File: src/rtl/serial_echo_scheduler_pkg.sv
// -----------------------------------------------------------------------------
// serial_echo_scheduler_pkg
// Shared definitions for the serial echo scheduler and its push sequencer:
// pop state encodings, ACK timeout counter width and the level-width helper.
// -----------------------------------------------------------------------------
package serial_echo_scheduler_pkg;

  typedef enum logic [2:0] {
    S_IDLE  = 3'd0,
    S_POP   = 3'd1,
    S_LOAD  = 3'd2,
    S_START = 3'd3,
    S_ACK   = 3'd4,
    S_BUSY  = 3'd5
  } echo_state_t;

  // ACK_TIMEOUT is limited to 1..255, so eight bits always hold the count.
  localparam int ACK_CNT_W = 8;

  // Bits needed to hold an occupancy count of 0..size inclusive.
  function automatic int level_width(input int size);
    return $clog2(size + 1);
  endfunction

endpackage

File: src/rtl/echo_push_sequencer.sv
// -----------------------------------------------------------------------------
// echo_push_sequencer
// Holds one received byte until it can be pushed into the shared FIFO, spaces
// push pulses so two are never adjacent, and keeps the sticky overrun flag.
//
// Ports:
//   clk          system clock
//   i_clear      synchronous active-high reset
//   i_flush      drop pending byte and clear overrun
//   i_rx_valid   one-cycle byte strobe from the receiver
//   i_rx_data    received byte
//   i_full       FIFO occupancy (already including issued pushes) is at capacity
//   i_pop_next   a pop pulse is being launched for the next cycle
//   o_push_go    a push pulse is being launched for the next cycle
//   o_waiting    a byte is pending or arriving and still has to be pushed
//   o_push       registered push pulse (FIFO push_clock)
//   o_in_data    registered FIFO write data
//   o_overrun    sticky: a byte was dropped
// -----------------------------------------------------------------------------
module echo_push_sequencer #(
  parameter int DATA_WIDTH = 8
) (
  input  logic                  clk,
  input  logic                  i_clear,
  input  logic                  i_flush,
  input  logic                  i_rx_valid,
  input  logic [DATA_WIDTH-1:0] i_rx_data,
  input  logic                  i_full,
  input  logic                  i_pop_next,
  output logic                  o_push_go,
  output logic                  o_waiting,
  output logic                  o_push,
  output logic [DATA_WIDTH-1:0] o_in_data,
  output logic                  o_overrun
);

  logic                  r_pend_valid;
  logic [DATA_WIDTH-1:0] r_pend_data;
  logic                  r_push;
  logic [DATA_WIDTH-1:0] r_in_data;
  logic                  r_overrun;

  logic                  w_rx_accept;
  logic                  w_rx_drop;
  logic [DATA_WIDTH-1:0] w_cand_data;

  // A byte is taken only when the one-entry holding slot is free and the FIFO
  // has room; the level already counts every push issued, so the slot plus
  // the level can never exceed the FIFO depth. Bytes in a flush cycle vanish
  // silently.
  always_comb begin
    w_rx_accept = i_rx_valid && !i_flush && !r_pend_valid && !i_full;
    w_rx_drop   = i_rx_valid && !i_flush && !w_rx_accept;
    o_waiting   = r_pend_valid || w_rx_accept;
    w_cand_data = r_pend_valid ? r_pend_data : i_rx_data;
    // r_push blocks a second pulse in the following cycle.
    o_push_go   = o_waiting && !r_push && !i_pop_next && !i_flush;
  end

  always_ff @(posedge clk) begin
    if (i_clear) begin
      r_pend_valid <= 1'b0;
      r_pend_data  <= '0;
      r_push       <= 1'b0;
      r_in_data    <= '0;
      r_overrun    <= 1'b0;
    end else begin
      r_push       <= o_push_go;
      if (o_push_go) r_in_data <= w_cand_data;
      // A byte that could not go out this edge waits in the slot.
      r_pend_valid <= !i_flush && o_waiting && !o_push_go;
      if (w_rx_accept && !o_push_go) r_pend_data <= i_rx_data;
      if (i_flush)        r_overrun <= 1'b0;
      else if (w_rx_drop) r_overrun <= 1'b1;
    end
  end

  assign o_push    = r_push;
  assign o_in_data = r_in_data;
  assign o_overrun = r_overrun;

endmodule

File: src/rtl/serial_echo_scheduler.sv
// -----------------------------------------------------------------------------
// serial_echo_scheduler
// Sequences the shared byte FIFO between UART receiver and transmitter: turns
// receive strobes into push pulses, transmitter readiness into pop pulses,
// tracks occupancy, reports overrun and owns the FIFO clear line.
//
// Handshakes: rx_valid is a one-cycle strobe with no back-pressure (a byte that
// cannot be held is dropped and flagged). Toward the transmitter, tx_start is a
// one-cycle strobe with tx_data stable from then until the FSM is back in IDLE;
// the transmitter acknowledges by raising tx_busy and finishes by dropping it.
//
// Ports:
//   clk, clear          clock, synchronous active-high reset
//   enable              allow pops (pushes always run)
//   flush               one-cycle request to empty the FIFO
//   rx_data, rx_valid   received byte and strobe
//   tx_busy             transmitter busy
//   tx_data, tx_start   byte to send and start strobe
//   fifo_in_data        FIFO write data
//   fifo_out_data       FIFO read buffer
//   fifo_push/pop/clear FIFO control pulses
//   level, empty, full  stored byte count and flags
//   overrun             sticky dropped-byte flag
//   dbg_state           current pop state
// -----------------------------------------------------------------------------
module serial_echo_scheduler
  import serial_echo_scheduler_pkg::*;
#(
  parameter int FIFO_SIZE   = 8,
  parameter int DATA_WIDTH  = 8,
  parameter int ACK_TIMEOUT = 16
) (
  input  logic                           clk,
  input  logic                           clear,
  input  logic                           enable,
  input  logic                           flush,
  input  logic [DATA_WIDTH-1:0]          rx_data,
  input  logic                           rx_valid,
  input  logic                           tx_busy,
  output logic [DATA_WIDTH-1:0]          tx_data,
  output logic                           tx_start,
  output logic [DATA_WIDTH-1:0]          fifo_in_data,
  input  logic [DATA_WIDTH-1:0]          fifo_out_data,
  output logic                           fifo_push,
  output logic                           fifo_pop,
  output logic                           fifo_clear,
  output logic [$clog2(FIFO_SIZE+1)-1:0] level,
  output logic                           empty,
  output logic                           full,
  output logic                           overrun,
  output echo_state_t                    dbg_state
);

  localparam int                   LW        = level_width(FIFO_SIZE);
  localparam logic [LW-1:0]        LEVEL_MAX = LW'(FIFO_SIZE);
  localparam logic [ACK_CNT_W-1:0] ACK_LAST  = ACK_CNT_W'(ACK_TIMEOUT - 1);

  echo_state_t           r_state;
  echo_state_t           w_state_nxt;
  logic [ACK_CNT_W-1:0]  r_ack_cnt;
  logic [LW-1:0]         r_level;
  logic [LW-1:0]         w_level_nxt;
  logic                  r_empty;
  logic                  r_full;
  logic                  r_pop;
  logic                  r_tx_start;
  logic                  r_fifo_clear;
  logic [DATA_WIDTH-1:0] r_tx_data;
  logic                  w_push_go;
  logic                  w_push_waiting;
  logic                  w_launch;

  echo_push_sequencer #(
    .DATA_WIDTH (DATA_WIDTH)
  ) u_push (
    .clk        (clk),
    .i_clear    (clear),
    .i_flush    (flush),
    .i_rx_valid (rx_valid),
    .i_rx_data  (rx_data),
    .i_full     (r_full),
    .i_pop_next (w_launch),
    .o_push_go  (w_push_go),
    .o_waiting  (w_push_waiting),
    .o_push     (fifo_push),
    .o_in_data  (fifo_in_data),
    .o_overrun  (overrun)
  );

  // Pop FSM next state. Pushes win: a pop is launched only from IDLE when no
  // byte is waiting, so the two pulses can never coincide.
  always_comb begin
    w_state_nxt = r_state;
    w_launch    = 1'b0;
    case (r_state)
      S_IDLE: begin
        if (enable && (r_level != '0) && !w_push_waiting && !tx_busy && !flush) begin
          w_launch    = 1'b1;
          w_state_nxt = S_POP;
        end
      end
      S_POP:   w_state_nxt = flush ? S_IDLE : S_LOAD;
      S_LOAD:  w_state_nxt = flush ? S_IDLE : S_START;
      S_START: w_state_nxt = S_ACK;
      S_ACK: begin
        if (tx_busy)                     w_state_nxt = S_BUSY;
        else if (r_ack_cnt == ACK_LAST)  w_state_nxt = S_IDLE;
      end
      S_BUSY: begin
        if (!tx_busy) w_state_nxt = S_IDLE;
      end
      default: w_state_nxt = S_IDLE;
    endcase
  end

  // Level moves on the same edge that raises the matching pulse.
  always_comb begin
    w_level_nxt = r_level;
    if (flush)          w_level_nxt = '0;
    else if (w_push_go) w_level_nxt = r_level + 1'b1;
    else if (w_launch)  w_level_nxt = r_level - 1'b1;
  end

  always_ff @(posedge clk) begin
    if (clear) begin
      r_state      <= S_IDLE;
      r_ack_cnt    <= '0;
      r_level      <= '0;
      r_empty      <= 1'b1;
      r_full       <= 1'b0;
      r_pop        <= 1'b0;
      r_tx_start   <= 1'b0;
      r_tx_data    <= '0;
      r_fifo_clear <= 1'b1;
    end else begin
      r_state      <= w_state_nxt;
      r_ack_cnt    <= (r_state == S_ACK) ? r_ack_cnt + 1'b1 : '0;
      r_level      <= w_level_nxt;
      r_empty      <= (w_level_nxt == '0);
      r_full       <= (w_level_nxt == LEVEL_MAX);
      r_pop        <= (w_state_nxt == S_POP);
      r_tx_start   <= (w_state_nxt == S_START);
      // The read buffer shows the popped byte during the POP cycle.
      if (r_state == S_POP && !flush) r_tx_data <= fifo_out_data;
      r_fifo_clear <= flush;
    end
  end

  assign tx_data    = r_tx_data;
  assign tx_start   = r_tx_start;
  assign fifo_pop   = r_pop;
  assign fifo_clear = r_fifo_clear;
  assign level      = r_level;
  assign empty      = r_empty;
  assign full       = r_full;
  assign dbg_state  = r_state;

endmodule

File: config.mk
export PLATFORM = ihp-sg13g2
export DESIGN_NAME = serial_echo_scheduler
export DESIGN_NICKNAME = d
export VERILOG_FILES = /design/src/rtl/serial_echo_scheduler_pkg.sv /design/src/rtl/echo_push_sequencer.sv /design/src/rtl/serial_echo_scheduler.sv
export SDC_FILE = /design/constraint.sdc
export NUM_CORES = 1
export LEC_CHECK = 0
export BUFFER_PORTS_ARGS = -buffer_cell sg13g2_buf_2
export CAP_MARGIN = 20
export CORE_UTILIZATION = 59
export DETAILED_ROUTE_END_ITERATION = 10
export PLACE_DENSITY = 0.86
export SLEW_MARGIN = 20
export SYNTH_ARGS = -nofsm -noshare
export SYNTH_HDL_FRONTEND = slang
export SYNTH_SLANG_ARGS = --single-unit
File: constraint.sdc
create_clock -name clk -period 2.85 [get_ports clk]
set_clock_uncertainty 0.15 [all_clocks]
set_input_delay 0.1425 -clock clk [delete_from_list [all_inputs] [get_ports clk]]
set_output_delay 0.1425 -clock clk [all_outputs]
set_load 0.05 [all_outputs]
==> results.toml, run 1 <==
[floorplan]
coreArea_mm2 = 0.00659
rows = 21
taps = 0
start_util_pct = 62.5
die_h_um = 119
fp.dieW_um = 119
ios = 52
die_area_mm2 = 0.0140

[final_layout]
area_growth_pct = 29.4
nNetsFinal = 388
design_area_mm2 = 0.00533
drive_gt1_share_pct = 17.0
diodes = 0
fillCellCount = 278

[global_route]
grt_pass1_vias = 1991
grt-ovfl-total = 0
antenna_found_initial = 0
grtUsageTotal_pct = 8.11
grt_max_degree = 9
grt_pass1_wl_um = 12700

[setup_path]
endpoint_kind = "flip-flop"
path_cells = "dlygate4sd3_1 > buf_2 > nor2b_1 > and4_1 > buf_1 > buf_1 > nand2_1 > a21oi_1"
timing_worst_setup_path_type = "input pin to flip-flop"
cp.arrival_ns = 1.56
crit_slowest_cell = "dlygate4sd3_1"
crit_path_start_kind = "input pin"
crit_top_cell = "buf_1"
rrSetupSlack_ns = 1.42
required_ns = 2.79
cpPeakStageDelay_ns = 0.36
crit_fanout = 8

[clock_network]
h-tree-depth = 3
cts_tree = "done"
post_cts_resized = 0
clkTransAtPathRegs_ns = 0.04
cts_num_sinks = 47
insertion_delay_ns = 0.23
clock_path_buffers = 2
root_buffer = "buf_4"
cts_buffers = 9

[synth]
synth_comb_area_leader = "simple AND/OR/NAND/NOR gates"
synth_compound_area_share_pct = 8.99
synth_simple_gate_area_share_pct = 24.5
synth_xor_xnor_area_share_pct = 3.53
synth.distinct_cells = 30
ys_seq_elements = 47
postSynthCellCount = 240
syn-cell-area_mm2 = 0.00412
synth_mux_area_share_pct = 3.53
synth.avg_cell_area_um2 = 17.2
synth_seq_area_share_pct = 55.9
yosys_warnings = 1

[place]
gp_congestion = 0.491
io_buffers = 51
placed_area_mm2 = 0.00490
dp_hpwl_um = 5690

[power]
power_mw = 1.26
power_density_mw_per_mm2 = 236
ir_drop_mv = 1.83
leakage_nw = 109

[sta]
setup_viol = 0
tightest_slew_ns = 0.318
maxSlewViolCount = 0
drv_fanout = 0
relSlewSlack_pct = 87.3
max_freq_mhz = 620
hold_viol = 0
finalCritPeriodShare_pct = 56.6
finalCriticalPeriod_ns = 1.61
fin_setup_tns_ns = 0
rsz0062_at_grt = "false"

[drt]
route.detailed.drc = 0
vias = 2012
antenna_left = 0
via_per_inst = 5.51
firstDrtPassIters = 4
routed_wl_um = 7850
drtIter0Drc = 102
wl_per_cell_um = 21.5

[job]
cap_viol_max_count = 0

[hold_path]
min_path_type = "input pin to flip-flop"

[status]
status = "complete, no violations"
==> critical path: cells and delay by family <==
kind / cells / cell delay (ns)
AOI/OAI and AO/OA: 1 / 0.11
buffers and inverters: 4 / 0.79
and+or+nand+nor: 3 / 0.53
==> path summary, 6_finish.rpt <==
kind / startpoint / to / cells after the start
setup / recovery: rx_valid / u_push.r_pend_data[4] / 8
hold reg to reg: u_push.o_overrun / u_push.o_overrun / 2
hold / removal: clear / u_push.r_pend_valid / 3
setup reg to reg: full / u_push.r_pend_data[4] / 6
==> cells in the mapped netlist, drive strengths merged <==
master	instances	area share [%]
dfrbpq	47	56
nor2	34	6.1
nand2	32	5.6
a21oi	24	5.3
buf	12	2.5
nand2b	12	2.6
nor3	12	2.8
mux2	8	3.5
inv	7	0.93
o21ai	7	1.5
xnor2	6	2.1
nand3	5	1.1
nor2b	4	0.88
xor2	4	1.4
a21o	3	0.93
and4	3	1.1
nand3b	3	0.93
or4	3	1.1
a221oi	2	0.71
a22oi	2	0.53
and2	2	0.44
nand4	2	0.53
nor4	2	0.53
or2	2	0.44
and3	1	0.31
tiehi	1	0.18
==> kinds of logic after synthesis <==
logic type	count (synthesis)
AND/OR/NAND/NOR	117
flip-flops	47
AO/OA/AOI/OAI	38
buffers and inverters	19
XOR/XNOR	10
multiplexers	8
other	1
==> sequential cells by signal (all words and copies together), names as in the netlist <==
register / cells
tx_data: 8
level: 4
tx_start: 1
fifo_clear: 1
u_push.r_pend_data: 8
u_push.r_pend_valid: 1
full: 1
u_push.o_in_data: 8
u_push.o_overrun: 1
empty: 1
r_ack_cnt: 8
u_push.o_push: 1
fifo_pop: 1
dbg_state: 3
==> per-layer routing <==
layer / wire length [µm] / part of all wire (%) / global-route usage (%)
Metal3: 3060 / 39 / 11.1
Metal4: 294 / 3.7 / 0
Metal5: 7 / 0.089 / 0
Metal2: 4480 / 57 / 22.8
==> metrics by stage <==
step                      utilization (%)  setup WS [ns]  hold slack (ns)  std cells
final                                80.8           1.24           0.0335        365
after global placement               74.3           1.51            0.130        337
after detailed placement             74.3           1.48            0.132        337
after CTS                            80.8           1.35           0.0210        365
after global routing                 80.8           1.19           0.0297        365
after floorplan                         -           1.51           0.0581        286
==> power breakdown <==
group	total (mW)	switching (mW)	internal [mW]
Clock	0.253	0.136	0.117
Sequential	0.905	0.00402	0.901
Combinational	0.0978	0.0564	0.0414
Total	1.26	0.196	1.06
==> cell type report <==
class	instances	area (µm²)	area share (%)
Clock buffer	9	131	2.45
Clock inverter	1	5.44	0.102
Inverter	7	38.1	0.715
Multi-Input combinational cell	173	1670	31.3
Sequential cell	47	2300	43.2
Tie cell	47	341	6.40
Timing Repair Buffer	81	844	15.8
==> repair_timing <==
| action | 4_1_cts | 5_1_grt |
|---|---|---|
| hold buffers | 18 | 0 |
| setup buffers | 0 | 0 |
| hold endpoints to repair | 18 | 0 |
==> layout by cell type (no fill, tap or decap), types with 6 or more instances in the layout <==
master | Yosys | final
buf_2 | 4 | 51
dfrbpq_1 | 47 | 47
tiehi | 1 | 47
nor2_1 | 33 | 33
nand2_1 | 32 | 32
a21oi_1 | 24 | 24
dlygate4sd3_1 | 0 | 18
nand2b_1 | 12 | 12
buf_1 | 7 | 12
nor3_1 | 11 | 11
buf_4 | 1 | 9
inv_1 | 7 | 8
mux2_1 | 8 | 8
o21ai_1 | 7 | 7
xnor2_1 | 6 | 6
No activity file was read; power rests on OpenSTA's default activity.
==> inputs of run 2 (changes only) <==
--- a/config.mk
+++ b/config.mk
@@ -5,11 +5,12 @@
 export SDC_FILE = /design/constraint.sdc
 export NUM_CORES = 1
 export LEC_CHECK = 0
+export ABC_AREA = 1
 export BUFFER_PORTS_ARGS = -buffer_cell sg13g2_buf_2
 export CAP_MARGIN = 20
-export CORE_UTILIZATION = 59
+export CORE_UTILIZATION = 49
 export DETAILED_ROUTE_END_ITERATION = 10
-export PLACE_DENSITY = 0.86
+export PLACE_DENSITY = 0.76
 export SLEW_MARGIN = 20
 export SYNTH_ARGS = -nofsm -noshare
 export SYNTH_HDL_FRONTEND = slang
==> constraint.sdc (replaced) <==
create_clock -name clk -period 1.32 [get_ports clk]
set_clock_uncertainty 0.15 [all_clocks]
set_input_delay 0.066 -clock clk [delete_from_list [all_inputs] [get_ports clk]]
set_output_delay 0.066 -clock clk [all_outputs]
set_load 0.05 [all_outputs]
==> run 2 against run 1 <==
  * Via count fell by 3.2%
  * Sequential power rose by 120%
  * Register-to-register slack got worse by 1.4 ns
  * Sequential share of layout area shrank 0.27 points
  * Final cell count up 7.1%
  * Utilization down 12 points
  * Hold slack got worse by 0.014 ns
  * Clock-buffer cell count unchanged
  * Combinational power up 110%
  * Critical path depth increased by 2
  * Routed wire length decreased by 2.9%
==> results.toml, run 2 <==
[setup_path]
timing_worst_setup_path_type = "flip-flop to flip-flop"
rrSetupSlack_ns = 0.06
crit_cells = 10
cp.arrival_ns = 1.21
crit_fanout = 6
path_delay_family = "simple AND/OR/NAND/NOR gates"
crit_start = "full"
cp-endpoint = "empty"
r2r_start = "full"
endpoint_kind = "flip-flop"
reg2reg_to = "empty"
worstRegToRegCells = 10
path_cells = "nor3_2 > nor2_2 > inv_4 > nand2_2 > buf_1 > nand3_1 > nand3_1 > nor2b_1 > nand2_1 > a21oi_1"
cpPeakStageDelay_ns = 0.20
required_ns = 1.27
crit_slowest_cell = "dfrbpq_2"
crit_path_start_kind = "flip-flop"
crit_top_cell = "nand3_1"
critPathBufInv = 2

[global_route]
grt_pass1_vias = 1959
antenna_found_initial = 0
grt_pass1_wl_um = 12000
grt-ovfl-total = 0
grtUsageTotal_pct = 6.87
grt_max_degree = 9

[final_layout]
final_core_util_pct = 69.0
diodes = 0
most-common-layout-cells = "buf_2 (54), tiehi (47), dfrbpq_1 (42)"
drive_gt1_share_pct = 22.0
fillCellCount = 409
multi_input_area_mm2 = 0.00138
final_common_cell = "buf_2"
nNetsFinal = 414
final_cells = 391
area_growth_pct = 35.2
seq_area_mm2 = 0.00231

[clock_network]
cts_num_sinks = 47
clkTransAtPathRegs_ns = 0.05
cts_buffers = 9
insertion_delay_ns = 0.22
h-tree-depth = 3
cts_tree = "done"
clock_path_buffers = 2
root_buffer = "buf_4"

[synth]
ys_top_cells_by_area = "dfrbpq_1 (58%), a21oi_1 (8.7%), o21ai_1 (5.7%)"
ys_seq_elements = 47
synthFlopType = "dfrbpq_1"
synth.distinct_cells = 27
synth_top_area_cell = "dfrbpq_1"
synth_seq_area_share_pct = 57.8
syn-cell-area_mm2 = 0.00398
postSynthCellCount = 248
synth.most_common_cell = "dfrbpq_1"
synth.avg_cell_area_um2 = 16.1
yosys_warnings = 1
yosys-top-cells-count = "dfrbpq_1 (47), a21oi_1 (38), inv_1 (33)"
synth_top_area_share_pct = 57.8

[floorplan]
die_area_mm2 = 0.0157
ios = 52
start_util_pct = 51.0
fp.dieW_um = 125
rows = 23
taps = 0
die_h_um = 125
coreArea_mm2 = 0.00780

[drt]
wl_per_cell_um = 19.5
route.detailed.drc = 0
via_per_inst = 4.98
antenna_left = 0
drtIter0Drc = 88
routed_wl_um = 7620
vias = 1948
firstDrtPassIters = 4

[power]
ir_drop_mv = 4.26
leakage_nw = 180
pwr-share-comb_pct = 7.6
power_density_mw_per_mm2 = 506
p_sw_share_pct = 15.6
share_seq_of_total_power_pct = 72.2
p_int_mw = 2.30
power.share.clock_pct = 20.2
power_mw = 2.72
power.switching_mw = 0.424

[sta]
finalCriticalPeriod_ns = 1.26
rsz0062_at_grt = "true"
finalCritPeriodShare_pct = 95.5
worst_slack_ns = 0.0599
drv_fanout = 0
fin_hold_ws_ns = 0.0195
hold_viol = 0
max_freq_mhz = 794
maxSlewViolCount = 0
relSlewSlack_pct = 91.9
tightest_slew_ns = 0.204
setup_viol = 0

[job]
cap_viol_max_count = 0

[place]
dpl.cell_count = 352
io_buffers = 51
dp_hpwl_um = 5690
pre_cts_ws_ns = 0.0369
gp_congestion = 0.480

[hold_path]
min_path_type = "input pin to flip-flop"
hp-start = "tx_busy"

[status]
status = "complete, no violations"
## run 2: worst min-delay path by stage
stage	endpoint	slack [ns]	cells after the start
detailed placement	dbg_state[1]	0.07	2
global route	dbg_state[2]	0.03	5
CTS	u_push.r_pend_data[3]	-0.004	5
floorplan	u_push.o_overrun	0.05	3
finish	dbg_state[2]	0.02	5
global placement	dbg_state[1]	0.07	2
## run 2: layout make-up
type | instances | area share (%)
Sequential cell | 47 | 42.9
Multi-Input combinational cell | 154 | 25.7
Timing Repair Buffer | 97 | 18.6
Tie cell | 47 | 6.34
Inverter | 36 | 3.88
Clock buffer | 9 | 2.43
Clock inverter | 1 | 0.101
## run 2: power groups by stage
stage / Clock (mW) / Combinational [mW] / Sequential [mW]
CTS: 0.575 / 0.197 / 1.96
global placement: 0 / 0.156 / 1.99
finish: 0.551 / 0.206 / 1.97
detailed placement: 0 / 0.159 / 1.99
global route: 0.626 / 0.226 / 1.97
floorplan: 0 / 0.0778 / 2.02
## run 2: stage by stage
stage	TNS, ns	cell area (µm²)
3_5_place_dp	0	4810
5_1_grt	-0.0656	5380
4_1_cts	0	5290
3_3_place_gp	0	4810
2_1_floorplan	0	4310
6_report	0	5380
## run 2: kinds of logic after synthesis
family / count (synthesis) / synth area share [%]
buf+inv: 46 / 7.66
flops: 47 / 57.8
other cells: 1 / 0.182
simple gates: 90 / 19.6
compound gates: 63 / 14.4
xor+xnor: 1 / 0.365
## run 2: worst register-to-register path, stage by stage, from the launching register on
cell      delay, ns
dfrbpq_2       0.20
nor3_2         0.04
nor2_2         0.13
inv_4          0.05
nand2_2        0.08
buf_1          0.09
nand3_1        0.08
nand3_1        0.06
nor2b_1        0.10
nand2_1        0.07
a21oi_1        0.08
## run 2: what timing repair did
| item | CTS | global route |
|---|---|---|
| hold buffers | 21 | 1 |
| resized for setup | 0 | 12 |
| endpoints found under the setup margin | 0 | 14 |
| setup buffers | 0 | 7 |
| endpoints found under the hold margin | 33 | 1 |
## run 2: routing by layer
metal,wire length [µm],track usage (%)
Metal4,102,0
Metal5,16,0
Metal3,3260,10.8
Metal2,4230,17.5
